<file path="src/rtl/johnson_pkg.sv">
// johnson_pkg
//   Shared definitions for the Johnson-ring step sequencer:
//   - state_t       : controller FSM states
//   - RING_W/CNT_DW/PH_DW : default ring, step-count and phase widths
//   - RESET_PATTERN : ring value after reset (phase 2*RING_W-1)
//   - phase_of()    : twisted-ring state -> phase index decode
package johnson_pkg;

   localparam int RING_W = 5;
   localparam int CNT_DW = 8;
   localparam int PH_DW  = 4;

   typedef enum logic [1:0] {
      ST_IDLE = 2'd0,
      ST_RUN  = 2'd1,
      ST_HOLD = 2'd2,
      ST_DONE = 2'd3
   } state_t;

   localparam logic [RING_W-1:0] RESET_PATTERN = 5'b10000;

   // Legal Johnson states fill with ones from the LSB, then drain from the
   // LSB. While the MSB is clear the ones count is the phase; once the MSB
   // is set the ring is on its second half, so the phase is 2*w - ones.
   // qv is zero-extended; only the low w bits take part.
   function automatic logic [7:0] phase_of(input logic [31:0] qv, input int w);
      int ones;
      ones = 0;
      for (int i = 0; i < 32; i++) begin
         if (i < w && qv[i]) ones++;
      end
      if (qv[w-1]) return 8'(2*w - ones);
      else         return 8'(ones);
   endfunction

endpackage

</file>
<file path="src/rtl/johnson_ring.sv">
// johnson_ring
//   Left-shifting twisted-ring (Johnson) counter datapath. Advances by one
//   state on a rising clk edge when adv is high, otherwise holds.
// Ports:
//   clk  in   rising-edge clock
//   rst  in   asynchronous active-high reset, loads the reset pattern
//   adv  in   advance enable for this edge
//   q    out  ring state
module johnson_ring
   import johnson_pkg::*;
#(
   parameter int WIDTH = RING_W
) (
   input  logic             clk,
   input  logic             rst,
   input  logic             adv,
   output logic [WIDTH-1:0] q
);

   // Both arms give MSB-only-set; the first keeps the shared constant as
   // the source of truth at the default width.
   localparam logic [WIDTH-1:0] RST_Q = (WIDTH == RING_W) ? WIDTH'(RESET_PATTERN)
                                                          : {1'b1, {(WIDTH-1){1'b0}}};

   logic [WIDTH-1:0] q_q;
   logic [WIDTH-1:0] q_d;

   always_comb begin
      q_d = q_q;
      if (adv) q_d = {q_q[WIDTH-2:0], ~q_q[WIDTH-1]};
   end

   always_ff @(posedge clk or posedge rst) begin
      if (rst) q_q <= RST_Q;
      else     q_q <= q_d;
   end

   assign q = q_q;

endmodule

</file>
<file path="src/rtl/johnson_seq_ctrl.sv">
// johnson_seq_ctrl
//   Step-count sequencer for the Johnson ring. A start in IDLE latches a
//   step count; the ring then advances once per clock until the count is
//   exhausted, freezing while pause is high and abandoning the run on stop.
// Ports:
//   clk, rst      clock (rising) / async active-high reset
//   start, steps  run request and step count, sampled together in IDLE
//   pause         level; freezes the ring during a run
//   stop          abort; beats pause and advance
//   q             ring state
//   phase         decoded phase index 0..2*WIDTH-1 (combinational from q)
//   phase_oh      one-hot of phase (combinational from q)
//   busy, paused  high in RUN/HOLD and HOLD respectively
//   done, aborted one-cycle pulses for normal / stop-terminated completion
//   wrap          one-cycle pulse after the ring steps from the last phase to 0
module johnson_seq_ctrl
   import johnson_pkg::*;
#(
   parameter int WIDTH = RING_W,
   parameter int CNT_W = CNT_DW,
   parameter int PH_W  = PH_DW
) (
   input  logic                 clk,
   input  logic                 rst,
   input  logic                 start,
   input  logic [CNT_W-1:0]     steps,
   input  logic                 pause,
   input  logic                 stop,
   output logic [WIDTH-1:0]     q,
   output logic [PH_W-1:0]      phase,
   output logic [2*WIDTH-1:0]   phase_oh,
   output logic                 busy,
   output logic                 paused,
   output logic                 done,
   output logic                 aborted,
   output logic                 wrap
);

   localparam int NPH = 2 * WIDTH;

   state_t           state_q,   state_d;
   logic [CNT_W-1:0] rem_q,     rem_d;
   logic             busy_q,    busy_d;
   logic             paused_q,  paused_d;
   logic             done_q,    done_d;
   logic             aborted_q, aborted_d;
   logic             wrap_q,    wrap_d;
   logic             adv;

   johnson_ring #(.WIDTH(WIDTH)) u_ring (
      .clk (clk),
      .rst (rst),
      .adv (adv),
      .q   (q)
   );

   assign phase    = PH_W'(phase_of(32'(q), WIDTH));
   assign phase_oh = NPH'(1) << phase;

   always_comb begin
      state_d   = state_q;
      rem_d     = rem_q;
      adv       = 1'b0;
      aborted_d = 1'b0;

      case (state_q)
         ST_IDLE: begin
            if (!stop && start) begin
               if (steps == '0) begin
                  state_d = ST_DONE;
               end else begin
                  rem_d   = steps;
                  state_d = ST_RUN;
               end
            end
         end
         ST_RUN: begin
            if (stop) begin
               state_d   = ST_IDLE;
               rem_d     = '0;
               aborted_d = 1'b1;
            end else if (pause) begin
               state_d = ST_HOLD;
            end else begin
               // rem_q >= 1 in RUN, so the decrement cannot underflow
               adv   = 1'b1;
               rem_d = rem_q - CNT_W'(1);
               if (rem_q == CNT_W'(1)) state_d = ST_DONE;
            end
         end
         ST_HOLD: begin
            if (stop) begin
               state_d   = ST_IDLE;
               rem_d     = '0;
               aborted_d = 1'b1;
            end else if (!pause) begin
               // back to RUN only; the next advance waits for the next edge
               state_d = ST_RUN;
            end
         end
         ST_DONE: state_d = ST_IDLE;
         default: state_d = ST_IDLE;
      endcase

      // Status outputs are registered copies of the next state so they line
      // up with state_q and clear asynchronously with reset.
      busy_d   = (state_d == ST_RUN) || (state_d == ST_HOLD);
      paused_d = (state_d == ST_HOLD);
      done_d   = (state_d == ST_DONE);
      wrap_d   = adv && (phase == PH_W'(NPH - 1));
   end

   always_ff @(posedge clk or posedge rst) begin
      if (rst) begin
         state_q   <= ST_IDLE;
         rem_q     <= '0;
         busy_q    <= 1'b0;
         paused_q  <= 1'b0;
         done_q    <= 1'b0;
         aborted_q <= 1'b0;
         wrap_q    <= 1'b0;
      end else begin
         state_q   <= state_d;
         rem_q     <= rem_d;
         busy_q    <= busy_d;
         paused_q  <= paused_d;
         done_q    <= done_d;
         aborted_q <= aborted_d;
         wrap_q    <= wrap_d;
      end
   end

   assign busy    = busy_q;
   assign paused  = paused_q;
   assign done    = done_q;
   assign aborted = aborted_q;
   assign wrap    = wrap_q;

endmodule

</file>
<file path="config.mk">
export PLATFORM = ihp-sg13g2
export DESIGN_NAME = johnson_seq_ctrl
export DESIGN_NICKNAME = d
export VERILOG_FILES = /design/src/rtl/johnson_pkg.sv /design/src/rtl/johnson_ring.sv /design/src/rtl/johnson_seq_ctrl.sv
export SDC_FILE = /design/constraint.sdc
export NUM_CORES = 1
export LEC_CHECK = 0
export BUFFER_PORTS_ARGS = -buffer_cell sg13g2_buf_2
export CORE_MARGIN = 20
export CORE_UTILIZATION = 30
export CTS_CLUSTER_SIZE = 7
export DETAILED_ROUTE_END_ITERATION = 10
export GPL_TIMING_DRIVEN = 0
export PLACE_DENSITY = 0.48
export SYNTH_ARGS = -nofsm -noshare
export SYNTH_HDL_FRONTEND = slang
export SYNTH_SLANG_ARGS = --single-unit
</file>
<file path="constraint.sdc">
create_clock -name clk -period 1.6 [get_ports clk]
set_input_delay 0.24 -clock clk [delete_from_list [all_inputs] [get_ports clk]]
set_output_delay 0.24 -clock clk [all_outputs]
set_load 0.05 [all_outputs]
</file>
; ---- Word level (Yosys, flattened, before mapping)
; Index checks and enable logic that the tools add are counted.
[totals]
regBits = 20
latchBits = 0
mem_bits_rw = 0
rom_bits = 0
inputBits = 13
output_inout_bits = 24
word_cells = 62
memories = 0
[op_classes]
n_addsub = 6
mul = 0
div = 0
order_cmp = 0
n_eq_ne = 12
shifts = 1
n_mux = 25
n_bitwise = 1
reduce_logical = 9
[ops]
columns = cell, count
row1 = 8-bit 2-to-1 mux, 5
row2 = 8-bit case mux with 3 select lines, 1
row3 = 2-bit 2-to-1 mux, 8
row4 = 4-bit 2-to-1 mux, 4
row5 = "1-bit by 4-bit << shifter with 10-bit output, first input constant", 1
row6 = "4-bit by 2-bit adder with 4-bit output, second input constant", 2
row7 = "2-bit equality test, second input constant", 4
row8 = "8-bit by 1-bit equality test with 1-bit output, second input constant", 1
row9 = 8-bit zero test, 1
row10 = 2-bit case mux with 4 select lines, 1
row11 = "8-bit by 1-bit subtractor with 8-bit output, second input constant", 1
row12 = 1-bit 2-to-1 mux, 6
row13 = "2-bit != test, second input constant", 3
row14 = 5-bit AND reduction, 1
row15 = "2-bit by 1-bit equality test with 1-bit output, second input constant", 2
row16 = "4-bit equality test, second input constant", 1
row17 = "4-bit subtractor, first input constant", 1
row18 = "2-bit by 1-bit adder with 3-bit output, second input constant", 1
row19 = "3-bit != test, second input constant", 1
row20 = 3-bit nonzero test, 1
row21 = "1-bit by 1-bit adder with 2-bit output, second input constant", 1
row22 = 1-bit logical AND, 2
row23 = 2-bit zero test, 1
row24 = 2-bit OR reduction, 1
row25 = 3 further kinds, 3

; ---- Logic depth before layout (Yosys ltp)
; Gate-level depths: netlist of the first run.
[depth]
word_depth = 13
depth_mapped = 7
ltp_nobuf = 5

; ---- Hierarchy
; Synthesis of the first run repeated with hierarchy kept, for this count alone.
[unflattened]
hier_cells = 153
hier_area_um2 = 2267.7
[modules_own_cells]
columns = mod, n_inst, cells_each, area_per_inst_um2, seq_area_each_um2
row1 = johnson_seq_ctrl, 1, 140, 1921.2, 734.8
row2 = johnson_ring, 1, 13, 346.6, 244.9

; ---- Least setup slack after synthesis of the first run
; Ideal clock, no wire load.
[synth_timing]
path_type = register -> output
start = register u_ring.q_q[1] (netlist: u_ring.q[1])
end = output phase_oh[3]
t_arrival_ns = 1.502
t_required_ns = 1.360
path_slack_ns = -0.142
path_stages_with_launch = 6
path_buffers = 1
path_cell_list = dfrbpq_1 > buf_8 > xor2_1 > xor2_1 > xnor2_1 > and3_1
[synth_via]
elab_chain_len = 10
[synth_rtl]
columns = element, line
row1 = start: declaration, johnson_ring.sv:25  ; logic [WIDTH-1:0] q_q;
row2 = start signal: assignment, johnson_ring.sv:35  ; else q_q <= q_d;
row3 = 2-bit 2-to-1 mux *, johnson_pkg.sv:30  ; if (i < w && qv[i]) ones++;
row4 = 2-bit by 1-bit adder with 3-bit output, johnson_pkg.sv:30
row5 = 4-bit 2-to-1 mux *, johnson_pkg.sv:30
row6 = 4-bit by 2-bit adder with 4-bit output, johnson_pkg.sv:30
row7 = 4-bit 2-to-1 mux *, johnson_pkg.sv:30
row8 = 4-bit by 2-bit adder with 4-bit output, johnson_pkg.sv:30
row9 = 4-bit 2-to-1 mux *, johnson_pkg.sv:30
row10 = 4-bit subtractor, johnson_pkg.sv:32  ; if (qv[w-1]) return 8'(2*w - ones);
row11 = 4-bit 2-to-1 mux *, johnson_pkg.sv:32
row12 = named net phase[0], johnson_seq_ctrl.sv:30  ; output logic [PH_W-1:0] phase,
row13 = 1-bit by 4-bit << shifter with 10-bit output *, johnson_seq_ctrl.sv:58  ; assign phase_oh = NPH'(1) << phase;
row14 = end: declaration, johnson_seq_ctrl.sv:31  ; output logic [2*WIDTH-1:0] phase_oh,
; The timed path passes the listed nets; every way through them passes the cells marked *.

; ---- Final worst setup path of the first run
[layout_timing]
start = register u_ring.q_q[3] (netlist: u_ring.q[3])
end = output phase_oh[7]
[layout_via]
elab_chain_len = 6
[layout_rtl]
columns = element, line
row1 = 4-bit 2-to-1 mux *, johnson_pkg.sv:30
row2 = 4-bit by 2-bit adder with 4-bit output, johnson_pkg.sv:30
row3 = 4-bit 2-to-1 mux *, johnson_pkg.sv:30
row4 = 4-bit subtractor, johnson_pkg.sv:32
row5 = 4-bit 2-to-1 mux *, johnson_pkg.sv:32
row6 = 1-bit by 4-bit << shifter with 10-bit output *, johnson_seq_ctrl.sv:58
; Every way passes the cells marked *; elsewhere a longest branch is shown, timed or not.

==> insert_results.sql, run 1 <==
INSERT INTO impl_metrics (metric_group, metric, value, unit) VALUES
('run_status', 'outcome', 'complete, no violations', ''),
('timing', 'hold_viol_final', '0', ''),
('power', 'irDropWorstVdd', '0.0184', 'V'),
('logic_synthesis', 'synth_seq_cells', '20', ''),
('timing', 'setup-violations-final', '0', ''),
('timing', 'final.setup.worst_slack', '0.0763', 'ns'),
('die', 'tapCellCount', '0', ''),
('clocking', 'worst_skew_pair.late_latency', '0.19', 'ns'),
('clocking', 'clkSlewWorstSetupHoldPaths', '0.04', 'ns'),
('timing', 'worst_slew_pin_tran', '0.248', 'ns'),
('clocking', 'cts.path.max_buffers', '2', ''),
('detailed_routing', 'route.antenna.remaining_nets', '0', ''),
('timing', 'period_needed', '1.52', 'ns'),
('logic_synthesis', 'ys.warnings.count', '1', ''),
('global_routing', 'global_route_wire_length_before_repair', '7.77', 'mm'),
('global_routing', 'globalRouteTotalUtil', '4.40', '%'),
('layout', 'utilization', '40.1', '%'),
('power', 'netSwitchingFraction', '41.3', '%'),
('timing', 'post-route-period-util', '95.2', '%'),
('power', 'internal_power', '1.59', 'mW'),
('place', 'pre_cts_slack', '0.100', 'ns'),
('logic_synthesis', 'synthesis.instances', '149', ''),
('place', 'buffer_ports.inserted', '36', ''),
('power', 'share_clk_of_total_power', '9.4', '%'),
('die', 'num_rows', '22', ''),
('power', 'p_switching', '1.11', 'mW'),
('clocking', 'cts_inserted_buffers', '5', ''),
('clocking', 'clock-sinks', '20', ''),
('detailed_routing', 'metal2_length', '2.76', 'mm'),
('logic_synthesis', 'synth_cell_type_count', '31', ''),
('timing', 'slew_viol_final', '0', ''),
('critical_path', 'critPathArrivalTime', '1.28', 'ns'),
('power', 'p_comb_share', '54.5', '%'),
('timing', 'slew-limit-headroom', '90.1', '%'),
('layout', 'drive_gt1_share', '31.2', '%'),
('layout', 'post_synthesis_to_final_layout_area_growth', '27.0', '%'),
('clocking', 'cts_hold_buf', '0', ''),
('place', 'dpl.cell_count', '195', ''),
('job', 'number_of_maximum_capacitance_constraint_violations', '0', ''),
('clocking', 'clock-root-buffer', 'buf_4', ''),
('global_routing', 'number_of_antenna_violations_at_the_first_check_in_global_routing', '0', ''),
('die', 'die_y', '127', 'um'),
('timing', 'final.setup.tns', '0', 'ns'),
('critical_path', 'crit_path_start', 'u_ring.q[3]$_DFFE_PP0P_', ''),
('place', 'detailed_place_hpwl', '4.03', 'mm'),
('critical_path', 'crit_type', 'reg -> out', ''),
('critical_path', 'worstPathMaxFanout', '8', ''),
('detailed_routing', 'wl', '5.17', 'mm'),
('logic_synthesis', 'postSynthNetCount', '162', ''),
('detailed_routing', 'route.metal4.wl', '91', 'um'),
('global_routing', 'globalRoute.totalOverflow', '0', ''),
('die', 'core_area', '0.00722', 'mm^2'),
('timing', 'rsz_0062_raised_after_global_routing', 'no', ''),
('clocking', 'tritoncts', 'done', ''),
('timing', 'fmax', '656', 'MHz'),
('power', 'power_density', '933', 'mW/mm^2'),
('die', 'die_width', '127', 'um'),
('timing', 'fin_worst_skew', '0.00212', 'ns'),
('detailed_routing', 'post-route-drc-count', '0', ''),
('critical_path', 'r2r_start', 'state_q[0]$_DFF_PP0_', ''),
('detailed_routing', 'route.detailed.wl_per_inst', '25.2', 'um'),
('detailed_routing', 'viasPerCell', '6.03', ''),
('power', 'seqPwrFrac', '36.1', '%'),
('layout', 'design_area', '0.00290', 'mm^2'),
('logic_synthesis', 'synthesis.area_per_instance', '15.3', 'um^2'),
('critical_path', 'timing.critical_path.required', '1.36', 'ns'),
('critical_path', 'timing.critical_path.to_type', 'output pin', ''),
('clocking', 'maximum_level_of_the_cts_h_tree', '2', ''),
('detailed_routing', 'num_vias', '1236', ''),
('critical_path', 'timing.critical_path.from_type', 'flop', ''),
('power', 'p_leak', '285', 'nW');
==> synth_stat cells (all sizes together) <==
library cell	n	share of area [%]
buf	9	6.4
nand2	11	3.5
a221oi	2	1.3
nor4	2	1.9
and2	5	2.1
xor2	2	1.3
nand4	3	1.4
a21o	1	0.56
nor2	16	5.3
o21ai	25	9.9
dfrbpq	20	43
a21oi	7	3.0
nor3	7	3.1
mux2	3	2.4
nand3b	2	1.1
nand3	1	0.40
nor2b	6	2.5
nand2b	4	1.6
xnor2	3	1.9
inv	10	2.4
a22oi	7	3.3
and3	3	1.7
==> worst paths after layout <==
path                                           endpoint  slack (ns)  cells after the start
worst max-delay path                        phase_oh[7]        0.08                      6
worst min-delay path                  aborted$_DFF_PP0_        0.24                      2
worst max register to register     rem_q[2]$_DFFE_PP0P_        0.29                      8
worst min register to register     rem_q[6]$_DFFE_PP0P_        0.30                      2
max in group asynchronous       u_ring.q[3]$_DFFE_PP0P_        0.87                      4
min in group asynchronous       u_ring.q[0]$_DFFE_PP0P_        0.41                      3
==> placed cells by master (no fill, tap or decap) <==
cell,count
nand2_1,11
nand4_1,3
and3_1,1
buf_1,16
xor2_1,2
dfrbpq_2,4
xnor2_1,3
nand3b_1,2
nor4_2,2
inv_1,10
buf_8,8
a22oi_1,7
o21ai_1,25
nor3_1,6
dfrbpq_1,16
a21o_1,1
and3_2,2
nor2b_1,5
and2_1,4
nor3_2,1
nand2b_1,4
a21oi_1,6
buf_16,1
buf_2,34
nor2_2,3
nor2b_2,1
nand3_1,1
and2_2,1
nor2_1,13
a21oi_2,1
mux2_1,3
a221oi_1,2
buf_4,6
==> timing repair <==
| action | 4_1_cts | 5_1_grt |
|---|---|---|
| resized for setup | 2 | 15 |
| pin swaps | 1 | 6 |
| setup endpoints to repair | 2 | 4 |
| setup buffers | 1 | 1 |
| endpoints found under the hold margin | 0 | 0 |
==> cell families (layout without fill, tap and decap cells) <==
| family | Yosys count | after routing | synth area share [%] |
|---|---|---|---|
| compound gates | 42 | 42 | 18.1 |
| simple gates | 60 | 60 | 24.6 |
| flops | 20 | 20 | 43.0 |
| mux | 3 | 3 | 2.39 |
| buf+inv | 19 | 75 | 8.75 |
| xor+xnor | 5 | 5 | 3.18 |
==> sequential cells by signal, indices dropped and copies added (netlist names) <==
register / flops
rem_q: 8
u_ring.q: 5
state_q: 2
aborted: 1
busy: 1
done: 1
paused: 1
wrap: 1
==> power by group through the flow <==
stage | logic [mW] | clock network [mW] | registers (mW)
after CTS | 1.33 | 0.261 | 0.975
after global routing | 1.57 | 0.277 | 0.987
after global placement | 1.27 | 0 | 0.980
after detailed placement | 1.32 | 0 | 0.984
final | 1.47 | 0.253 | 0.976
after floorplan | 0.880 | 0 | 1.05
==> routing by layer <==
layer	global-route usage, %	up-vias	part of all wire, %
Metal1	-	642	-
Metal2	11.2	570	53
Metal3	6.91	24	45
Metal4	0	0	1.8
Metal5	0	-	0
==> critical path, stage by stage (launching register included) <==
cell and delay [ns]:
dfrbpq_2 0.22, buf_1 0.10, buf_1 0.18, nand4_1 0.23, and3_1 0.17, and3_2 0.11, buf_8 0.09
==> stage by stage <==
stage          hold slack [ns]  total power, mW
3_3_place_gp             0.281             2.25
4_1_cts                  0.238             2.57
3_5_place_dp             0.286             2.30
5_1_grt                  0.235             2.83
2_1_floorplan            0.270             1.93
6_report                 0.245             2.70
==> final cells by class <==
class | count | area (um^2) | area share [%]
multi-input combinational | 110 | 1110 | 38.3
buffer | 9 | 145 | 5.01
timing repair buffer | 48 | 506 | 17.5
clock buffer | 8 | 94.3 | 3.26
sequential | 20 | 987 | 34.1
inverter | 10 | 54.4 | 1.88
(Power assumes the default switching activity.)
==> inputs of run 2 (changes only) <==
==> constraint.sdc (replaced) <==
create_clock -name clk -period 1.9 [get_ports clk]
set_input_delay 0.57 -clock clk [delete_from_list [all_inputs] [get_ports clk]]
set_output_delay 0.57 -clock clk [all_outputs]
set_load 0.05 [all_outputs]
==> run 2 against run 1 <==
Effect of this change: setup slack gained 0.0014 ns; register-to-register slack gained 0.29 ns; sequential share of layout area shrank 0.44 points; count of clock-buffer cells in the layout is the same; critical endpoint unchanged; die area is the same; sequential power shrank 16%; critical path type unchanged; largest cell class unchanged; clock skew is essentially flat; first-iteration DRC count grew 8.8%; via count grew 0.81%; global-route usage is the same; power shrank 15%.
==> insert_results.sql, run 2 (synthesized netlist as in run 1, its figures left out) <==
INSERT INTO impl_metrics (metric_group, metric, value, unit) VALUES
('layout', 'mostFrequentLayoutCells', 'buf_2, o21ai_1, buf_1', ''),
('clocking', 'cts_hold_buf', '0', ''),
('critical_path', 'timing.critical_path.from_type', 'flop', ''),
('critical_path', 'timing.critical_path.required', '1.33', 'ns'),
('critical_path', 'critical_path.endpoint', 'phase_oh[7]', ''),
('layout', 'n_antenna_cell', '0', ''),
('detailed_routing', 'wl', '5.18', 'mm'),
('layout', 'regMostFlops', 'rem_q', ''),
('run_status', 'outcome', 'complete, no violations', ''),
('place', 'dpl.cell_count', '195', ''),
('die', 'num_rows', '22', ''),
('power', 'power_density', '785', 'mW/mm^2'),
('critical_path', 'timing.reg2reg.setup_slack', '0.58', 'ns'),
('timing', 'holdWs', '0.300', 'ns'),
('job', 'number_of_maximum_capacitance_constraint_violations', '0', ''),
('critical_path', 'reg2regPathDepth', '8', ''),
('die', 'die_area', '0.0162', 'mm^2'),
('layout', 'design_area', '0.00293', 'mm^2'),
('timing', 'setup-violations-final', '0', ''),
('layout', 'post_synthesis_to_final_layout_area_growth', '28.6', '%'),
('place', 'post_dp_cell_area', '0.00269', 'mm^2'),
('global_routing', 'grt_start_max_net_pins', '9', ''),
('place', 'routabilityCongestion', '0.523', ''),
('die', 'die_width', '127', 'um'),
('critical_path', 'crit_path_start', 'u_ring.q[2]$_DFFE_PP0P_', ''),
('detailed_routing', 'viasPerCell', '6.02', ''),
('timing', 'hold_viol_final', '0', ''),
('clocking', 'cts_inserted_buffers', '5', ''),
('clocking', 'clkSlewWorstSetupHoldPaths', '0.04', 'ns'),
('critical_path', 'r2r_start', 'state_q[0]$_DFF_PP0_', ''),
('layout', 'count_of_nets_after_finishing', '219', ''),
('die', 'die_y', '127', 'um'),
('die', 'core_area', '0.00722', 'mm^2'),
('clocking', 'cts.path.max_buffers', '2', ''),
('global_routing', 'globalRoute.totalOverflow', '0', ''),
('timing', 'fin_worst_skew', '0.00218', 'ns'),
('place', 'detailed_place_hpwl', '4.03', 'mm'),
('clocking', 'clock-sinks', '20', ''),
('detailed_routing', 'route.antenna.remaining_nets', '0', ''),
('critical_path', 'critPathArrivalTime', '1.25', 'ns'),
('layout', 'largest_register_ffs', '8', ''),
('layout', 'drive_gt1_share', '31.4', '%'),
('clocking', 'maximum_level_of_the_cts_h_tree', '2', ''),
('global_routing', 'globalRouteTotalUtil', '4.40', '%'),
('timing', 'fanout_violations', '0', ''),
('clocking', 'tritoncts', 'done', ''),
('detailed_routing', 'post-route-drc-count', '0', ''),
('timing', 'slew-limit-headroom', '90.1', '%'),
('global_routing', 'global_route_wire_length_before_repair', '7.77', 'mm'),
('timing', 'worst_slew_pin_tran', '0.249', 'ns'),
('layout', 'mostFrequentLayoutCell', 'buf_2', ''),
('timing', 'slew_viol_final', '0', ''),
('critical_path', 'crit_type', 'reg -> out', ''),
('timing', 'fmax', '549', 'MHz'),
('die', 'tapCellCount', '0', ''),
('critical_path', 'crit-reg2reg-capture', 'rem_q[2]$_DFFE_PP0P_', ''),
('layout', 'utilization', '40.6', '%'),
('critical_path', 'timing.critical_path.to_type', 'output pin', ''),
('critical_path', 'worstPathMaxFanout', '8', ''),
('power', 'p_leak', '284', 'nW'),
('hold_path', 'hold_path.class', 'reg -> reg', ''),
('detailed_routing', 'initialDrtViolationCount', '74', ''),
('timing', 'post-route-period-util', '95.9', '%'),
('detailed_routing', 'drt_first_pass_iters', '4', ''),
('global_routing', 'number_of_antenna_violations_at_the_first_check_in_global_routing', '0', ''),
('layout', 'final-instance-count-excl-fill', '207', ''),
('timing', 'period_needed', '1.82', 'ns'),
('clocking', 'clock-root-buffer', 'buf_4', ''),
('global_routing', 'number_of_global_route_vias_before_repair', '1188', ''),
('die', 'initial_utilization', '31.6', '%'),
('clocking', 'worst_skew_pair.late_latency', '0.19', 'ns'),
('power', 'irDropWorstVdd', '0.0123', 'V'),
('place', 'buffer_ports.inserted', '36', ''),
('detailed_routing', 'route.detailed.wl_per_inst', '25.0', 'um'),
('detailed_routing', 'num_vias', '1246', ''),
('die', 'io-pin-count', '37', '');
run 2: cell types whose count changed in the layout (fill, tap and decap cells not counted), sizes merged:
cell	previous run	this run
buf	65	67
run 2: critical path, cell delays in order (launching register included):
cell	delay [ns]
dfrbpq_2	0.20
buf_8	0.07
buf_8	0.07
xor2_1	0.14
xor2_1	0.15
xnor2_1	0.15
and3_2	0.19
buf_8	0.09
run 2: worst min-delay path by stage:
stage	end	start	depth (start not counted)
floorplan	rem_q[6]$_DFFE_PP0P_	rem_q[6]$_DFFE_PP0P_	2
global placement	rem_q[6]$_DFFE_PP0P_	rem_q[6]$_DFFE_PP0P_	2
detailed placement	rem_q[6]$_DFFE_PP0P_	rem_q[6]$_DFFE_PP0P_	2
CTS	rem_q[6]$_DFFE_PP0P_	rem_q[6]$_DFFE_PP0P_	2
global route	rem_q[6]$_DFFE_PP0P_	rem_q[6]$_DFFE_PP0P_	2
finish	rem_q[6]$_DFFE_PP0P_	rem_q[6]$_DFFE_PP0P_	2
run 2: layer usage:
| metal | global-route usage (%) | vias to the layer above | routed length, um |
|---|---|---|---|
| Metal4 | 0 | 0 | 75 |
| Metal3 | 6.93 | 17 | 2290 |
| Metal1 | - | 647 | - |
| Metal2 | 11.2 | 582 | 2820 |
| Metal5 | 0 | - | 0 |
run 2: layout make-up:
| cell class | count | area [um^2] |
|---|---|---|
| Buffer | 9 | 145 |
| Clock buffer | 8 | 94.3 |
| Fill cell | 469 | 4290 |
| Inverter | 10 | 56.2 |
| Multi-Input combinational cell | 110 | 1110 |
| Sequential cell | 20 | 987 |
| Timing Repair Buffer | 50 | 543 |
run 2: report_power, final:
group / switching, mW / internal [mW] / total, mW
clock network: 0.0993 / 0.114 / 0.214
registers: 0.0727 / 0.748 / 0.821
logic: 0.775 / 0.492 / 1.27
run 2: through the flow:
stage	setup slack (ns)	total power, mW	TNS, ns
floorplan	-0.0584	1.62	-0.110
detailed placement	0.0702	1.94	0
CTS	0.00104	2.18	0
global placement	0.306	1.90	0
finish	0.0778	2.30	0
global route	-0.0148	2.42	-0.0218
run 2: repair_timing:
item,4_1_cts,5_1_grt
pin swaps,2,6
gates resized for setup,2,17
setup buffers,2,2
setup endpoints to repair,5,7
==> inputs of run 3 (changes only) <==
--- a/config.mk
+++ b/config.mk
@@ -11,7 +11,7 @@
 export CTS_CLUSTER_SIZE = 7
 export DETAILED_ROUTE_END_ITERATION = 10
 export GPL_TIMING_DRIVEN = 0
-export PLACE_DENSITY = 0.48
+export PLACE_DENSITY = 0.49
 export SYNTH_ARGS = -nofsm -noshare
 export SYNTH_HDL_FRONTEND = slang
 export SYNTH_SLANG_ARGS = --single-unit
==> run 3 against run 2 <==
Effect of this change: global-route usage down 0.27 points; die area unchanged; flip-flop and latch count unchanged; final area down 1.2%; clock power about the same; via count down 3.7%; routed wire length down 4.6%; critical endpoint unchanged; largest cell class unchanged; largest power group unchanged; highest routed layer unchanged.
==> insert_results.sql, run 3 (synthesized netlist as in run 1, its figures left out) <==
INSERT INTO impl_metrics (metric_group, metric, value, unit) VALUES
('run_status', 'outcome', 'complete, no violations', ''),
('power', 'netSwitchingFraction', '41.5', '%'),
('timing', 'post-route-period-util', '95.7', '%'),
('clocking', 'clkSlewWorstSetupHoldPaths', '0.04', 'ns'),
('clocking', 'clock-root-buffer', 'buf_4', ''),
('critical_path', 'timing.critical_path.required', '1.33', 'ns'),
('power', 'totalPowerFinal', '2.27', 'mW'),
('detailed_routing', 'route.antenna.remaining_nets', '0', ''),
('critical_path', 'path_common_cell', 'xor2_1', ''),
('layout', 'count_of_nets_after_finishing', '219', ''),
('power', 'power_density', '782', 'mW/mm^2'),
('detailed_routing', 'wl', '4.95', 'mm'),
('clocking', 'cts_hold_buf', '0', ''),
('global_routing', 'globalRoute.totalOverflow', '0', ''),
('hold_path', 'hold_path.class', 'reg -> reg', ''),
('place', 'pre_cts_slack', '0.0702', 'ns'),
('power', 'irDropWorstVdd', '0.00445', 'V'),
('layout', 'mostFrequentLayoutCells', 'buf_2, o21ai_1, buf_1', ''),
('die', 'num_rows', '22', ''),
('timing', 'worst_slew_pin_tran', '0.246', 'ns'),
('layout', 'ff_latch_area', '987', 'um^2'),
('die', 'initial_utilization', '31.6', '%'),
('clocking', 'tritoncts', 'done', ''),
('clocking', 'cts_inserted_buffers', '5', ''),
('critical_path', 'critPathMaxStageDelay', '0.22', 'ns'),
('power', 'p_switching', '941', 'uW'),
('detailed_routing', 'route.detailed.wl_per_inst', '23.9', 'um'),
('timing', 'fanout_violations', '0', ''),
('die', 'io-pin-count', '37', ''),
('clocking', 'cts.path.max_buffers', '2', ''),
('timing', 'final.setup.worst_slack', '0.0812', 'ns'),
('place', 'buffer_ports.inserted', '36', ''),
('layout', 'design_area', '0.00290', 'mm^2'),
('power', 'share_clk_of_total_power', '9.3', '%'),
('clocking', 'worst_skew_pair.late_latency', '0.19', 'ns'),
('die', 'core_area', '0.00722', 'mm^2'),
('timing', 'setup-violations-final', '0', ''),
('critical_path', 'worstPathMaxFanout', '8', ''),
('global_routing', 'number_of_antenna_violations_at_the_first_check_in_global_routing', '0', ''),
('layout', 'fillCellCount', '480', ''),
('layout', 'multi_input_area', '0.00111', 'mm^2'),
('detailed_routing', 'detailroute.wirelength.metal3', '2.24', 'mm'),
('power', 'seqPwrFrac', '36.4', '%'),
('layout', 'n_antenna_cell', '0', ''),
('critical_path', 'crit_path_cell_trace', 'buf_16 > xor2_1 > buf_1 > xor2_1 > xnor2_1 > and3_2 > buf_8', ''),
('critical_path', 'timing.critical_path.to_type', 'output pin', ''),
('timing', 'holdWs', '0.307', 'ns'),
('clocking', 'maximum_level_of_the_cts_h_tree', '2', ''),
('timing', 'rsz_0062_raised_after_global_routing', 'no', ''),
('power', 'internal_power', '1.33', 'mW'),
('layout', 'regMostFlops', 'rem_q', ''),
('die', 'die_y', '127', 'um'),
('detailed_routing', 'viasPerCell', '5.80', ''),
('detailed_routing', 'post-route-drc-count', '0', ''),
('critical_path', 'crit_type', 'reg -> out', ''),
('die', 'die_width', '127', 'um'),
('detailed_routing', 'num_vias', '1200', ''),
('critical_path', 'critPathArrivalTime', '1.25', 'ns'),
('timing', 'slew-limit-headroom', '90.2', '%'),
('timing', 'fin_worst_skew', '0.00615', 'ns'),
('timing', 'slew_viol_final', '0', ''),
('place', 'detailed_place_hpwl', '3.82', 'mm'),
('job', 'number_of_maximum_capacitance_constraint_violations', '0', ''),
('global_routing', 'grt_start_max_net_pins', '9', ''),
('timing', 'period_needed', '1.82', 'ns'),
('power', 'p_leak', '285', 'nW'),
('die', 'die_area', '0.0162', 'mm^2'),
('global_routing', 'global_route_wire_length_before_repair', '7.34', 'mm'),
('timing', 'fmax', '550', 'MHz'),
('timing', 'hold_viol_final', '0', ''),
('detailed_routing', 'metal2_length', '2.66', 'mm'),
('critical_path', 'slowest_stage', 'dfrbpq_2', ''),
('place', 'routabilityCongestion', '0.507', ''),
('power', 'p_comb_share', '54.2', '%'),
('layout', 'mostFrequentLayoutCell', 'buf_2', ''),
('place', 'post_dp_cell_area', '0.00269', 'mm^2'),
('layout', 'drive_gt1_share', '29.5', '%'),
('critical_path', 'timing.critical_path.from_type', 'flop', ''),
('detailed_routing', 'route.metal4.wl', '42', 'um'),
('layout', 'largest_register_ffs', '8', ''),
('detailed_routing', 'highest-signal-layer', 'Metal4', ''),
('detailed_routing', 'drt_first_pass_iters', '4', ''),
('die', 'tapCellCount', '0', ''),
('global_routing', 'number_of_global_route_vias_before_repair', '1187', ''),
('layout', 'post_synthesis_to_final_layout_area_growth', '27.0', '%'),
('detailed_routing', 'initialDrtViolationCount', '65', ''),
('global_routing', 'globalRouteTotalUtil', '4.13', '%'),
('clocking', 'clock-sinks', '20', '');
run 3: timing repair:
action / 4_1_cts / 5_1_grt
setup buffers: 2 / 4
endpoints found under the setup margin: 5 / 7
pin swaps: 2 / 6
resized for setup: 4 / 13
run 3: worst paths after layout:
| check | start | endpoint | slack [ns] | cells after the start |
|---|---|---|---|---|
| worst min-delay path | rem_q[6]$_DFFE_PP0P_ | rem_q[6]$_DFFE_PP0P_ | 0.31 | 2 |
| min in group asynchronous | rst | wrap$_DFF_PP0_ | 0.76 | 3 |
| worst max register to register | state_q[0]$_DFF_PP0_ | rem_q[2]$_DFFE_PP0P_ | 0.64 | 8 |
| max in group asynchronous | rst | rem_q[3]$_DFFE_PP0P_ | 0.82 | 4 |
| worst min register to register | rem_q[6]$_DFFE_PP0P_ | rem_q[6]$_DFFE_PP0P_ | 0.31 | 2 |
| worst max-delay path | u_ring.q[2]$_DFFE_PP0P_ | phase_oh[7] | 0.08 | 7 |
run 3: layer usage:
metal | global-route usage (%) | vias up
Metal5 | 0 | -
Metal1 | - | 646
Metal2 | 9.85 | 544
Metal3 | 7.02 | 10
Metal4 | 0 | 0
run 3: metrics by stage:
stage,TNS [ns],utilization (%),instances
2_1_floorplan,-0.110,-,149
3_3_place_gp,0,36.2,185
3_5_place_dp,0,37.2,195
4_1_cts,0,38.9,205
5_1_grt,0,40.1,207
6_report,0,40.1,207
run 3: power by group through the flow:
stage               combinational [mW]  clock, mW  sequential [mW]
detailed placement                1.11          0            0.827
floorplan                        0.741          0            0.883
CTS                               1.14      0.219            0.822
global placement                  1.07          0            0.826
global route                      1.30      0.234            0.839
finish                            1.23      0.212            0.825
run 3: worst max-delay path, delay by kind of cell (launching register included):
family                    cells  cell delay, ns
xor gates and xnor gates      3            0.38
buffers and inverters         3            0.28
DFF                           1            0.22
and+or+nand+nor               1            0.18
run 3: final cells by class:
cell class,instances,area share (%)
clock buffers,8,3.26
flip-flops and latches,20,34.1
repair buffers,52,19.2
inverters,10,1.88
plain buffers,7,3.38
multi-input cells,110,38.3
